[src/rtl/fib_stream_gen.sv]
// Fibonacci term source with a ready/valid output stream, loadable seeds and
// overflow-aware end of sequence; restarts from the seeds or halts per MODE.
module fib_stream_gen #(
  parameter int                 WIDTH  = 8,
  parameter int                 IDXW   = 8,
  parameter logic [WIDTH-1:0]   SEED_A = '0,
  parameter logic [WIDTH-1:0]   SEED_B = WIDTH'(1),
  parameter int                 MODE   = 0
) (
  input  logic              clk,
  input  logic              rst,
  input  logic              en,
  input  logic              load,
  input  logic [WIDTH-1:0]  seed_a,
  input  logic [WIDTH-1:0]  seed_b,
  output logic [WIDTH-1:0]  saida,
  output logic              out_valid,
  input  logic              out_ready,
  output logic              out_last,
  output logic [IDXW-1:0]   term_idx,
  output logic              wrap,
  output logic              done
);

  localparam logic [1:0] S_IDLE = 2'd0;
  localparam logic [1:0] S_RUN  = 2'd1;
  localparam logic [1:0] S_HALT = 2'd2;

  logic [1:0]       r_state;
  logic [WIDTH-1:0] r_cur, r_nxt, r_sa, r_sb;
  logic             r_nxt_ok;
  logic [IDXW-1:0]  r_idx;
  logic             r_wrap, r_done;

  logic [WIDTH:0]   w_sum;
  logic             w_hs;
  logic             w_last;

  // Once a carry is seen, nxt no longer fits, so cur is the last legal term.
  assign w_sum  = {1'b0, r_cur} + {1'b0, r_nxt};
  assign w_last = ~r_nxt_ok;
  assign w_hs   = (r_state == S_RUN) & out_ready;

  always_ff @(posedge clk) begin
    if (rst) begin
      r_state  <= S_IDLE;
      r_cur    <= SEED_A;
      r_nxt    <= SEED_B;
      r_sa     <= SEED_A;
      r_sb     <= SEED_B;
      r_nxt_ok <= 1'b1;
      r_idx    <= '0;
      r_wrap   <= 1'b0;
      r_done   <= 1'b0;
    end else begin
      r_wrap <= 1'b0;
      if (load) begin
        r_sa     <= seed_a;
        r_sb     <= seed_b;
        r_cur    <= seed_a;
        r_nxt    <= seed_b;
        r_nxt_ok <= 1'b1;
        r_idx    <= '0;
        r_done   <= 1'b0;
        r_state  <= S_IDLE;
      end else begin
        case (r_state)
          S_IDLE: if (en) r_state <= S_RUN;
          S_RUN: begin
            if (w_hs) begin
              if (!w_last) begin
                r_cur    <= r_nxt;
                r_nxt    <= w_sum[WIDTH-1:0];
                r_nxt_ok <= r_nxt_ok & ~w_sum[WIDTH];
                r_idx    <= r_idx + IDXW'(1);
                r_state  <= en ? S_RUN : S_IDLE;
              end else if (MODE == 0) begin
                r_cur    <= r_sa;
                r_nxt    <= r_sb;
                r_nxt_ok <= 1'b1;
                r_idx    <= '0;
                r_wrap   <= 1'b1;
                r_state  <= en ? S_RUN : S_IDLE;
              end else begin
                r_state  <= S_HALT;
                r_done   <= 1'b1;
              end
            end
          end
          S_HALT: r_state <= S_HALT;
          default: r_state <= S_IDLE;
        endcase
      end
    end
  end

  assign saida     = r_cur;
  assign out_valid = (r_state == S_RUN);
  assign out_last  = w_last;
  assign term_idx  = r_idx;
  assign wrap      = r_wrap;
  assign done      = r_done;

endmodule

[config.mk]
export PLATFORM = asap7
export DESIGN_NAME = fib_stream_gen
export DESIGN_NICKNAME = d
export VERILOG_FILES = /design/src/rtl/fib_stream_gen.sv
export SDC_FILE = /design/constraint.sdc
export NUM_CORES = 1
export LEC_CHECK = 0
export BUFFER_PORTS_ARGS = -buffer_cell BUFx2_ASAP7_75t_R
export CAP_MARGIN = 10
export CORE_UTILIZATION = 55
export CORNER = TC
export DETAILED_ROUTE_END_ITERATION = 7
export GPL_TIMING_DRIVEN = 0
export PLACE_DENSITY_LB_ADDON = 0.3
export RECOVER_POWER = 25
export SLEW_MARGIN = 20
export SYNTH_ARGS = -nofsm -noshare
export SYNTH_HDL_FRONTEND = slang
export SYNTH_SLANG_ARGS = --single-unit
export TNS_END_PERCENT = 20
[constraint.sdc]
# times in ps, capacitances in fF
create_clock -name clk -period 550 [get_ports clk]
set_input_delay 27.5 -clock clk [delete_from_list [all_inputs] [get_ports clk]]
set_output_delay 27.5 -clock clk [all_outputs]
set_load 0.5 [all_outputs]
Yosys cells after proc, flatten, opt, wreduce, memory -nomap -nowiden
Cells that the tools add are included.
{ "word_totals": {"output_inout_bits": 20, "reg_bits": 44, "wordCells": 43} }
{ "op_classes": {"muxes": 15, "bitwise": 6, "add_sub_neg": 2, "reduce_logical": 8, "n_eq_ne": 4} }
{ "op_table": {"columns": ["operator", "count"], "rows": [
  ["$mux 8", 9],
  ["$add 8x8->9", 1],
  ["$add 8x1->8 const B", 1],
  ["$pmux 2 s3", 1],
  ["$reduce_and 2->1", 3],
  ["$mux 2", 2],
  ["$not 1->1", 4],
  ["$reduce_bool 2->1", 2],
  ["$reduce_or 4->1", 1],
  ["$mux 1", 3],
  ["$and 1x1->1", 2],
  ["$eq 2x1->1 const B", 1],
  ["$eq 2x2->1 const B", 1],
  ["$logic_not 2->1", 1],
  ["$ne 2x1->1 const B", 1],
  ["$ne 2x2->1 const B", 1],
  ["$reduce_or 2->1", 1]
]} }

Depth between registers and ports, before layout
Gate-level depths: netlist of the first run.
{ "depth": {"ltp_word": 5, "mapped_depth": 7} }

Worst setup path before layout of the first run
OpenSTA, ideal clock, no wires.
{ "synth_path": {"path_type": "register -> register", "from": "reg r_nxt[0]", "to": "reg r_nxt[2]", "slack_ps": 287.4, "path_stages_with_launch": 8, "path_buffers": 0, "arrival_time_ps": 256.9, "required_ps": 544.3, "setup_ps": 5.7, "cell_sequence": "DFFHQNx1 -> NOR2x1 -> FAx1 -> XNOR2x2 -> XNOR2x2 -> OA211x2 -> AO21x1 -> OA21x2"} }
{ "synth_via": {"elab_chain_cells": 5} }
{ "synth_lines": {"columns": ["element", "line", "rtl"], "rows": [
  ["from (decl)", "30", "logic [WIDTH-1:0] r_cur, r_nxt, r_sa, r_sb;"],
  ["from (signal assigned)", "73", "r_nxt <= w_sum[WIDTH-1:0];"],
  ["from (signal assigned)", "79", "r_nxt <= r_sb;"],
  ["$add 8x8->9", "40", "assign w_sum = {1'b0, r_cur} + {1'b0, r_nxt};"],
  ["$mux 8", "71", "if (!w_last) begin"],
  ["$mux 8", "70", "if (w_hs) begin"],
  ["$mux 8", "67", "case (r_state)"],
  ["$mux 8", "57", "if (load) begin"]
]} }
No other way between the ends. The select of a mux whose other input is x is not followed.
A chain may end at the register's enable or synchronous reset.

Worst setup path after layout of the first run
Same ends and word-level chain as after synthesis.

==> flow_metrics.env, run 1 <==
export IMPL_final_cell_area_um2=42.0
export IMPL_h_tree_depth=2
export IMPL_cts_tree="built"
export IMPL_clkSinkCount=44
export IMPL_yosysMostFrequentCell="DFFHQNx1"
export IMPL_synth_simple_gate_area_share_pct=16.3
export IMPL_placed_cell_area_um2=40.4
export IMPL_num_antenna_cells=0
export IMPL_synth_warnings=1
export IMPL_via_per_inst=6.64
export IMPL_ys_seq_area_share_pct=35.7
export IMPL_syn_to_final_growth_pct=16.7
export IMPL_cts_setup_buffers=0
export IMPL_crit_chain="NOR2x1 > FAx1 > XNOR2x2 > XNOR2x2 > OA211x2 > AO21x1 > OA21x2"
export IMPL_worst_path_buf_inv=0
export IMPL_clock_latency_ps=56
export IMPL_cp_end_kind="flip-flop"
export IMPL_layout_min_cycle_time_ps=280
export IMPL_die_w_um=10.1
export IMPL_fmax_mhz=3570
export IMPL_fin_setup_tns_ps=0
export IMPL_clockBufferDepth=2
export IMPL_cts_root_buf="BUFx2"
export IMPL_route_detailed_drc=0
export IMPL_cpPeakStageDelay_ps=73
export IMPL_grt_pass1_vias=2580
export IMPL_grt_ovfl_total=0
export IMPL_ys_ff_latch=44
export IMPL_powerDensity_mw_per_mm2=4910
export IMPL_fp_coreArea_um2=63.0
export IMPL_grt_pass1_wl_um=1140
export IMPL_synth_compound_area_share_pct=30.6
export IMPL_synthArstFlopShare_pct=0
export IMPL_finalWorstSetupSlack_ps=270
export IMPL_synth_top_area_share_pct=35.7
export IMPL_synth_adder_area_share_pct=1.66
export IMPL_ctsHoldBuffers=8
export IMPL_drive_gt1_share_pct=43.3
export IMPL_utilization_pct=66.6
export IMPL_synth_comb_area_leader="compound AO/OA/AOI/OAI gates"
export IMPL_holdPathEnd="saida[5]$_SDFFE_PP0P_"
export IMPL_p_leak_nw=36.4
export IMPL_ys_flop_type="DFFHQNx1"
export IMPL_crit_type="reg2reg"
export IMPL_max_slew_margin_rel_pct=73.8
export IMPL_numCtsBuffers=5
export IMPL_period_share_pct=50.9
export IMPL_rsz0062_at_grt="no"
export IMPL_status="finished, final reports clean"
export IMPL_num_rows=29
export IMPL_crit_fanout=4
export IMPL_vdd_drop_max_mv=1.33
export IMPL_io_buffers=37
export IMPL_finalSetupViolCount=0
export IMPL_ctsResizeCount=0
export IMPL_holdWs_ps=0.864
export IMPL_rr_startpoint="r_nxt[0]$_SDFFE_PP1P_"
export IMPL_hp_start="seed_a[5]"
export IMPL_synth_largest_area_cell="DFFHQNx1"
export IMPL_syn_nets=309
export IMPL_synthTopCellsByCount="DFFHQNx1 (44), INVx1 (43), OA21x2 (24)"
export IMPL_syn_mean_instance_area_um2=0.125
export IMPL_yosys_top_cells_area="DFFHQNx1 (36%), OA21x2 (6.8%), OA211x2 (6.5%)"
export IMPL_drt_iter0_drc=47
export IMPL_drtAntennaViolNets=0
export IMPL_grt_use_total_pct=8.77
export IMPL_r2r_slack_ps=270
export IMPL_io_pins=41
export IMPL_dp_hpwl_um=512
export IMPL_yosysUniqueCellTypes=34
export IMPL_routed_wirelength_um=697
export IMPL_required_ps=606
export IMPL_netlist_instances=287
export IMPL_finalNetCount=363
export IMPL_fillers=358
export IMPL_power_mw=0.206
export IMPL_start_kind="flip-flop"
export IMPL_vias=2654
export IMPL_syn_area_um2=36.0
export IMPL_synth_xor_area_share_pct=6.85
export IMPL_dp_slack_ps=278
export IMPL_worstPathArrival_ps=336
export IMPL_drv_cap=0
export IMPL_gp_congestion=0.556
export IMPL_die_h_um=10.1
export IMPL_final_cells=400
export IMPL_grt_max_degree=14
export IMPL_cp_top_family="compound AO/OA/AOI/OAI gates"
export IMPL_clkTransAtPathRegs_ps=42
export IMPL_fp_dieArea_um2=102
export IMPL_hold_class="in2reg"
export IMPL_min_path_cells=4
export IMPL_reg2reg_to="r_nxt[2]$_SDFFE_PP0P_"
export IMPL_crit_slowest_cell="DFFHQNx1"
export IMPL_dpl_cell_count=382
export IMPL_start_util_pct=57.1
export IMPL_crit_top_cell="XNOR2x2"
export IMPL_tightestPinTransition_ps=83.9
export IMPL_final_max_slew_viol_count=0
export IMPL_clock_skew_ps=5.33
export IMPL_wl_per_cell_um=1.74
export IMPL_hold_violations=0
export IMPL_rr_worst_depth=7
export IMPL_dr_pass1_iters=3
-- how the worst max path moves through the flow --
stage | cells after the start | endpoint | slack, ps | from
6_report | 7 | r_nxt[2]$_SDFFE_PP0P_ | 270 | r_nxt[0]$_SDFFE_PP1P_
4_1_cts | 7 | r_nxt[2]$_SDFFE_PP0P_ | 272 | r_nxt[0]$_SDFFE_PP1P_
2_1_floorplan | 7 | r_nxt[2]$_SDFFE_PP0P_ | 287 | r_nxt[0]$_SDFFE_PP1P_
3_3_place_gp | 7 | r_nxt[2]$_SDFFE_PP0P_ | 279 | r_nxt[0]$_SDFFE_PP1P_
5_1_grt | 7 | r_nxt[2]$_SDFFE_PP0P_ | 259 | r_nxt[0]$_SDFFE_PP1P_
3_5_place_dp | 7 | r_nxt[2]$_SDFFE_PP0P_ | 278 | r_nxt[0]$_SDFFE_PP1P_
-- metal layers --
layer	vias to the layer above	wire [um]	track usage (%)
M1	1065	-	-
M2	1419	267	19.3
M3	138	344	17.9
M4	32	53	2.31
M5	0	31	3.17
M6	0	0	0
M7	-	0	0
-- where the power goes --
part	internal, mW	switching, mW
clock network	0.0277	0.0312
registers	0.0990	0.00468
logic	0.0228	0.0208
total	0.149	0.0567
-- state kept, by name (all words and copies together) (netlist names) --
register  cells
r_nxt         8
r_nxt_ok      1
r_sa          8
r_sb          8
r_state       2
saida         8
term_idx      8
wrap          1
-- worst reg2reg max path: cells and delay by family (launching register included) --
family / cells / stage delay (ps)
AO/OA/AOI/OAI: 3 / 77
XOR/XNOR: 2 / 70
adder cells (fa/ha/maj): 1 / 36
flip-flops: 1 / 73
AND/OR/NAND/NOR: 1 / 24
-- kinds of logic (layout without fill, tap and decap cells) --
family          after synthesis  in the layout
compound gates               97             97
simple gates                 65             65
buf+inv                      61            116
flops                        44             44
xor+xnor                     15             15
fa+ha+maj                     4              4
other cells                   1              1
-- placed cells by master (no fill, tap or decap) --
cell type and n:
BUFx2 67, INVx1 44, DFFHQNx1 44, OA21x2 24
NAND2x1 23, OA211x2 20, AO21x1 17, OAI21x1 14
AND3x1 10, AND2x2 9, AOI21x1 9, XNOR2x2 7
NOR2x1 6, OR3x1 5, OR2x2 5, XOR2x2 4
AO221x1 4, XNOR2x1 4, MAJx2 3, AND4x1 3
AO22x1 2, OA31x2 2, OR5x1 2, BUFx10 2
INVx2 1, BUFx3 1, OAI22x1 1, AOI22x1 1
AOI211x1 1, OA222x2 1, AO32x1 1, OR4x1 1
AND2x4 1, FAx1 1, TIELOx1 1, BUFx4f 1
-- cell type report --
class,count,area (um2),area share (%)
plain buffers,16,1.18,2.81
flip-flops and latches,44,12.8,30.6
tie cells,1,0.0437,0.104
well taps,58,1.69,4.03
repair buffers,47,3.43,8.17
clock buffers,8,0.889,2.12
multi-input cells,181,19.9,47.5
inverters,45,1.98,4.73
(Power assumes the default switching activity.)
==> run 2, diff against run 1 <==
Settings changed: CORE_UTILIZATION 55 to 52.
Clock period 550 ps to 230 ps, I/O delays scaled along.
==> run 2 against run 1 <==
  * The run now ends with setup timing unresolved
  * Count of clock-buffer cells in the layout shrank 1
  * Highest routed layer unchanged
  * Flip-flop and latch count is the same
  * Clock power grew to 2.7 times the previous value
  * Clock skew grew 1.5 ps
  * Die area grew 4.6%
  * Final area grew 8.0%
  * Critical path depth is the same
  * Register-to-register slack lost 300 ps
  * Largest power group unchanged
  * First-iteration DRC count grew 8.5%
  * Largest cell class unchanged
  * Worst hold slack gained 0.63 ps
  * Fmax grew 6.6%
  * Wire length grew 7.9%
==> flow_metrics.env, run 2 (synthesis gave the netlist of run 1 again) <==
export IMPL_required_ps=285
export IMPL_fin_setup_tns_ps=-206
export IMPL_cts_tree="built"
export IMPL_vias=2835
export IMPL_status="finished with violations"
export IMPL_syn_to_final_growth_pct=26.0
export IMPL_fp_dieArea_um2=106
export IMPL_dr_wl_m3_um=373
export IMPL_crit_chain="NOR2x1 > FAx1 > XNOR2x2 > XNOR2x2 > OA211x2 > AO21x1 > OA21x2"
export IMPL_cts_root_buf="BUFx2"
export IMPL_grt_pass1_vias=2760
export IMPL_wl_per_cell_um=1.72
export IMPL_cp_top_family="compound AO/OA/AOI/OAI gates"
export IMPL_crit_start="r_nxt[0]$_SDFFE_PP1P_"
export IMPL_crit_slowest_cell="DFFHQNx1"
export IMPL_drtAntennaViolNets=0
export IMPL_rr_startpoint="r_nxt[0]$_SDFFE_PP1P_"
export IMPL_crit_fanout=2
export IMPL_numCtsBuffers=5
export IMPL_drt_iter0_drc=51
export IMPL_hold_class="in2reg"
export IMPL_gp_congestion=0.552
export IMPL_cp_end_kind="flip-flop"
export IMPL_worstPathArrival_ps=318
export IMPL_period_share_pct=114
export IMPL_via_per_inst=6.50
export IMPL_layout_min_cycle_time_ps=263
export IMPL_r2r_slack_ps=-33
export IMPL_clock_latency_ps=57
export IMPL_dp_hpwl_um=530
export IMPL_rsz0062_at_grt="yes"
export IMPL_clockBufferDepth=2
export IMPL_cp_depth=7
export IMPL_fp_coreArea_um2=66.9
export IMPL_die_h_um=10.3
export IMPL_die_w_um=10.3
export IMPL_io_pins=41
export IMPL_routed_wirelength_um=752
export IMPL_wl_m2_um=276
export IMPL_mostFrequentLayoutCells="BUFx2 (85), DFFHQNx1 (44), INVx1 (41), OA21x2 (24), NAND2x1 (23)"
export IMPL_start_util_pct=53.7
export IMPL_dr_wl_m4_um=68
export IMPL_grt_use_total_pct=8.97
export IMPL_drive_gt1_share_pct=49.7
export IMPL_io_buffers=37
export IMPL_utilization_pct=67.7
export IMPL_violations="setup timing"
export IMPL_crit_end="r_nxt[2]$_SDFFE_PP0P_"
export IMPL_start_kind="flip-flop"
export IMPL_clkTransAtPathRegs_ps=43
export IMPL_crit_top_cell="XNOR2x2"
export IMPL_num_rows=30
export IMPL_max_slew_margin_rel_pct=72.5
export IMPL_grt_ovfl_total=0
export IMPL_clkSinkCount=44
export IMPL_grt_pass1_wl_um=1230
export IMPL_hold_violations=0
export IMPL_fillers=362
export IMPL_finalNetCount=398
export IMPL_fmax_mhz=3800
export IMPL_clock_skew_ps=6.88
export IMPL_finalWorstSetupSlack_ps=-32.9
export IMPL_cpPeakStageDelay_ps=64
export IMPL_route_detailed_drc=0
export IMPL_final_max_slew_viol_count=0
export IMPL_vdd_drop_max_mv=4.14
export IMPL_powerDensity_mw_per_mm2=11600
export IMPL_dr_pass1_iters=4
export IMPL_worst_path_buf_inv=0
export IMPL_num_antenna_cells=0
export IMPL_tightestPinTransition_ps=87.9
export IMPL_finalSetupViolCount=10
export IMPL_p_leak_nw=41.4
export IMPL_layout_commonest_cell="BUFx2"
export IMPL_crit_type="reg2reg"
export IMPL_reg2reg_to="r_nxt[2]$_SDFFE_PP0P_"
export IMPL_drv_cap=0
export IMPL_rr_worst_depth=7
export IMPL_h_tree_depth=2
export IMPL_grt_max_degree=14
==> run 2: cell count changes in the layout (fill, tap and decap cells not counted), sizes merged <==
| cell | before | now |
|---|---|---|
| BUF | 71 | 105 |
==> run 2: timing repair <==
item	in CTS	in global routing
cloned	0	0
setup buffers	11	2
endpoints found under the setup margin	24	13
hold endpoints to repair	34	4
pin swaps	7	7
hold buffers	30	2
resized for setup	14	3
==> run 2: how the worst min path moves through the flow <==
stage,start,endpoint,slack (ps),depth (start not counted)
after floorplan,seed_a[0],r_sa[0]$_SDFFE_PP0P_,22,2
after CTS,seed_a[5],r_sa[5]$_SDFFE_PP0P_,0.8,5
after global routing,seed_a[4],r_sa[4]$_SDFFE_PP0P_,2,5
final,seed_b[6],r_sb[6]$_SDFFE_PP0P_,1,5
after global placement,seed_a[2],r_sa[2]$_SDFFE_PP0P_,41,3
after detailed placement,seed_a[0],r_sa[0]$_SDFFE_PP0P_,41,3
==> run 2: layout make-up <==
cell class                 count  area [um2]  area share (%)
inverter                      45        2.04            4.50
multi-input combinational    181        20.0            44.2
tap                           60        1.75            3.86
tie                            1      0.0437          0.0965
timing repair buffer          82        6.15            13.6
sequential                    44        12.8            28.3
buffer                        16        1.46            3.22
clock buffer                   7        1.01            2.22
==> run 2: report_power, final <==
part / internal (mW) / switching [mW]
registers: 0.237 / 0.0101
clock network: 0.0834 / 0.0763
logic: 0.0646 / 0.0541
==> run 2: worst register-to-register path, delay by kind of cell (launching register included) <==
family,cells,stage delay [ps]
DFF,1,64
and+or+nand+nor,1,19
xor gates and xnor gates,2,68
adders and majority gates,1,32
AOI/OAI and AO/OA,3,79
==> run 2: layer usage <==
| metal | global-route usage, % | part of all wire [%] | up-vias |
|---|---|---|---|
| M1 | - | - | 1134 |
| M2 | 19.2 | 37 | 1523 |
| M3 | 18.5 | 50 | 142 |
| M4 | 2.21 | 9.0 | 36 |
| M5 | 3.50 | 4.4 | 0 |
| M6 | 0 | 0 | 0 |
| M7 | 0 | 0 | - |
==> run 2: stage by stage <==
step | instances | setup WS (ps) | area [um2] | hold slack [ps] | total power [mW]
after global routing | 436 | -41.7 | 45.3 | 1.51 | 0.537
final | 436 | -32.9 | 45.3 | 1.49 | 0.525
after floorplan | 287 | -28.6 | 36.0 | 21.7 | 0.340
after CTS | 432 | -35.6 | 45.0 | 0.779 | 0.523
after detailed placement | 384 | -39.8 | 40.4 | 41.4 | 0.359
after global placement | 384 | -37.1 | 40.4 | 40.7 | 0.358
==> run 3, diff against run 2 <==
Settings changed: REMOVE_ABC_BUFFERS set to 1.
==> run 3 against run 2 <==
  * The run still ends with setup timing unresolved
  * Final area down 4.4%
  * Clock power fell by 37%
  * Largest cell class unchanged
  * Global-route usage fell by 1.0 points
  * Register-to-register slack lost 3 ps
  * Flip-flop and latch count stayed put
  * Sequential power about the same
==> flow_metrics.env, run 3 (synthesis gave the netlist of run 1 again) <==
export IMPL_layout_commonest_cell="BUFx2"
export IMPL_worstPathArrival_ps=310
export IMPL_status="finished with violations"
export IMPL_max_slew_margin_rel_pct=45.4
export IMPL_tightestPinTransition_ps=175
export IMPL_drt_iter0_drc=71
export IMPL_h_tree_depth=2
export IMPL_grt_pass1_vias=2577
export IMPL_dp_hpwl_um=436
export IMPL_placed_cell_area_um2=39.4
export IMPL_dr_pass1_iters=4
export IMPL_cts_tree="built"
export IMPL_crit_slowest_cell="DFFHQNx1"
export IMPL_grt_pass1_wl_um=1120
export IMPL_grt_ovfl_total=0
export IMPL_finalSetupViolCount=12
export IMPL_die_w_um=10.3
export IMPL_via_per_inst=6.55
export IMPL_multiInputGateArea_um2=20.0
export IMPL_cpPeakStageDelay_ps=65
export IMPL_gp_congestion=0.536
export IMPL_utilization_pct=64.7
export IMPL_min_path_cells=4
export IMPL_power_mw=0.459
export IMPL_cp_end_kind="flip-flop"
export IMPL_layout_min_cycle_time_ps=266
export IMPL_regArea_um2=12.9
export IMPL_fp_dieArea_um2=106
export IMPL_finalWorstSetupSlack_ps=-35.9
export IMPL_clockBufferDepth=2
export IMPL_period_share_pct=116
export IMPL_drive_gt1_share_pct=47.8
export IMPL_fp_coreArea_um2=66.9
export IMPL_vdd_drop_max_mv=2.78
export IMPL_finalNetCount=380
export IMPL_crit_chain="BUFx3 > OA222x2 > OR5x1 > AO32x1 > XNOR2x1 > AOI21x1"
export IMPL_final_max_slew_viol_count=0
export IMPL_violations="setup timing"
export IMPL_r2r_slack_ps=-36
export IMPL_cts_root_buf="BUFx2"
export IMPL_grt_max_degree=29
export IMPL_wl_per_cell_um=1.60
export IMPL_crit_fanout=3
export IMPL_fmax_mhz=3760
export IMPL_final_cell_area_um2=43.3
export IMPL_num_rows=30
export IMPL_vias=2737
export IMPL_hp_start="rst"
export IMPL_clock_latency_ps=57
export IMPL_numCtsBuffers=5
export IMPL_hold_class="in2reg"
export IMPL_start_kind="flip-flop"
export IMPL_powerDensity_mw_per_mm2=10600
export IMPL_crit_type="reg2reg"
export IMPL_clkSinkCount=44
export IMPL_die_h_um=10.3
export IMPL_dr_wl_m3_um=322
export IMPL_dr_wl_m4_um=53
export IMPL_holdWs_ps=1.16
export IMPL_grt_use_total_pct=7.97
export IMPL_fillers=392
export IMPL_clkTransAtPathRegs_ps=42
export IMPL_drtAntennaViolNets=0
export IMPL_start_util_pct=53.7
export IMPL_reg2reg_to="r_nxt[7]$_SDFFE_PP0P_"
export IMPL_wl_m2_um=265
export IMPL_rsz0062_at_grt="yes"
export IMPL_io_buffers=39
export IMPL_num_antenna_cells=0
export IMPL_p_leak_nw=38.3
export IMPL_routed_wirelength_um=668
export IMPL_holdPathEnd="r_nxt[7]$_SDFFE_PP0P_"
export IMPL_rr_worst_depth=6
export IMPL_io_pins=41
export IMPL_syn_to_final_growth_pct=20.5
export IMPL_required_ps=275
export IMPL_route_detailed_drc=0
export IMPL_mostFrequentLayoutCells="BUFx2 (74), DFFHQNx1 (42), INVx1 (41), OA21x2 (24), NAND2x1 (23)"
export IMPL_hold_violations=0
export IMPL_clock_skew_ps=5.61
export IMPL_rr_startpoint="saida[0]$_SDFFE_PP0P_"
export IMPL_drv_cap=0
[run 3: cell count changes in the layout (fill, tap and decap cells not counted), moves of 2 or more]
cell | before | now
BUFx2 | 85 | 74
BUFx3 | 14 | 10
INVx3 | 1 | 4
BUFx6f | 3 | 1
DFFHQNx1 | 44 | 42
[run 3: worst max-delay path, delay by kind of cell, from the launching register on]
family	cells	cell delay, ps
xor gates and xnor gates	1	24
buffers and inverters	1	27
AOI/OAI and AO/OA	3	81
and+or+nand+nor	1	55
DFF	1	65
[run 3: final cells by class]
class	count	share of cell area, %
Tie cell	1	0.101
Multi-Input combinational cell	181	46.3
Clock inverter	2	0.336
Clock buffer	5	0.841
Tap cell	60	4.04
Timing Repair Buffer	80	14.0
Sequential cell	44	29.7
Inverter	45	4.74
[run 3: worst max path at each step]
stage               cells after the start                    end                   from
CTS                                     7  r_nxt[2]$_SDFFE_PP0P_  r_nxt[0]$_SDFFE_PP1P_
global placement                        5  r_nxt[6]$_SDFFE_PP0P_  r_nxt_ok$_SDFFE_PP1P_
global route                            6  r_nxt[7]$_SDFFE_PP0P_  r_nxt[0]$_SDFFE_PP1P_
floorplan                               5  r_nxt[6]$_SDFFE_PP0P_  r_nxt_ok$_SDFFE_PP1P_
detailed placement                      5  r_nxt[6]$_SDFFE_PP0P_  r_nxt_ok$_SDFFE_PP1P_
finish                                  6  r_nxt[7]$_SDFFE_PP0P_  saida[0]$_SDFFE_PP0P_
[run 3: metal layers]
metal	global-route usage, %	part of all wire [%]
M3	15.7	48
M2	17.6	40
M4	2.40	7.9
M7	0	0
M6	0	0
M5	3.00	3.9
[run 3: power by group]
| part | switching, mW | internal [mW] | total [mW] |
|---|---|---|---|
| sequential | 0.0126 | 0.237 | 0.249 |
| combinational | 0.0489 | 0.0600 | 0.109 |
| clock | 0.0752 | 0.0260 | 0.101 |
| total | 0.137 | 0.323 | 0.459 |
[run 3: repair_timing]
action | CTS | global route
setup endpoints to repair | 26 | 23
hold buffers | 30 | 0
hold endpoints to repair | 34 | 0
gates resized for setup | 7 | 4
setup buffers | 8 | 3
pin swaps | 12 | 4
[run 3: per-stage QoR]
stage,worst slack (ps),setup TNS (ps),cells
floorplan,-68.4,-899,271
global placement,-108,-1955,370
detailed placement,-108,-1974,370
CTS,-37.0,-266,415
global route,-41.5,-356,418
finish,-35.9,-236,418
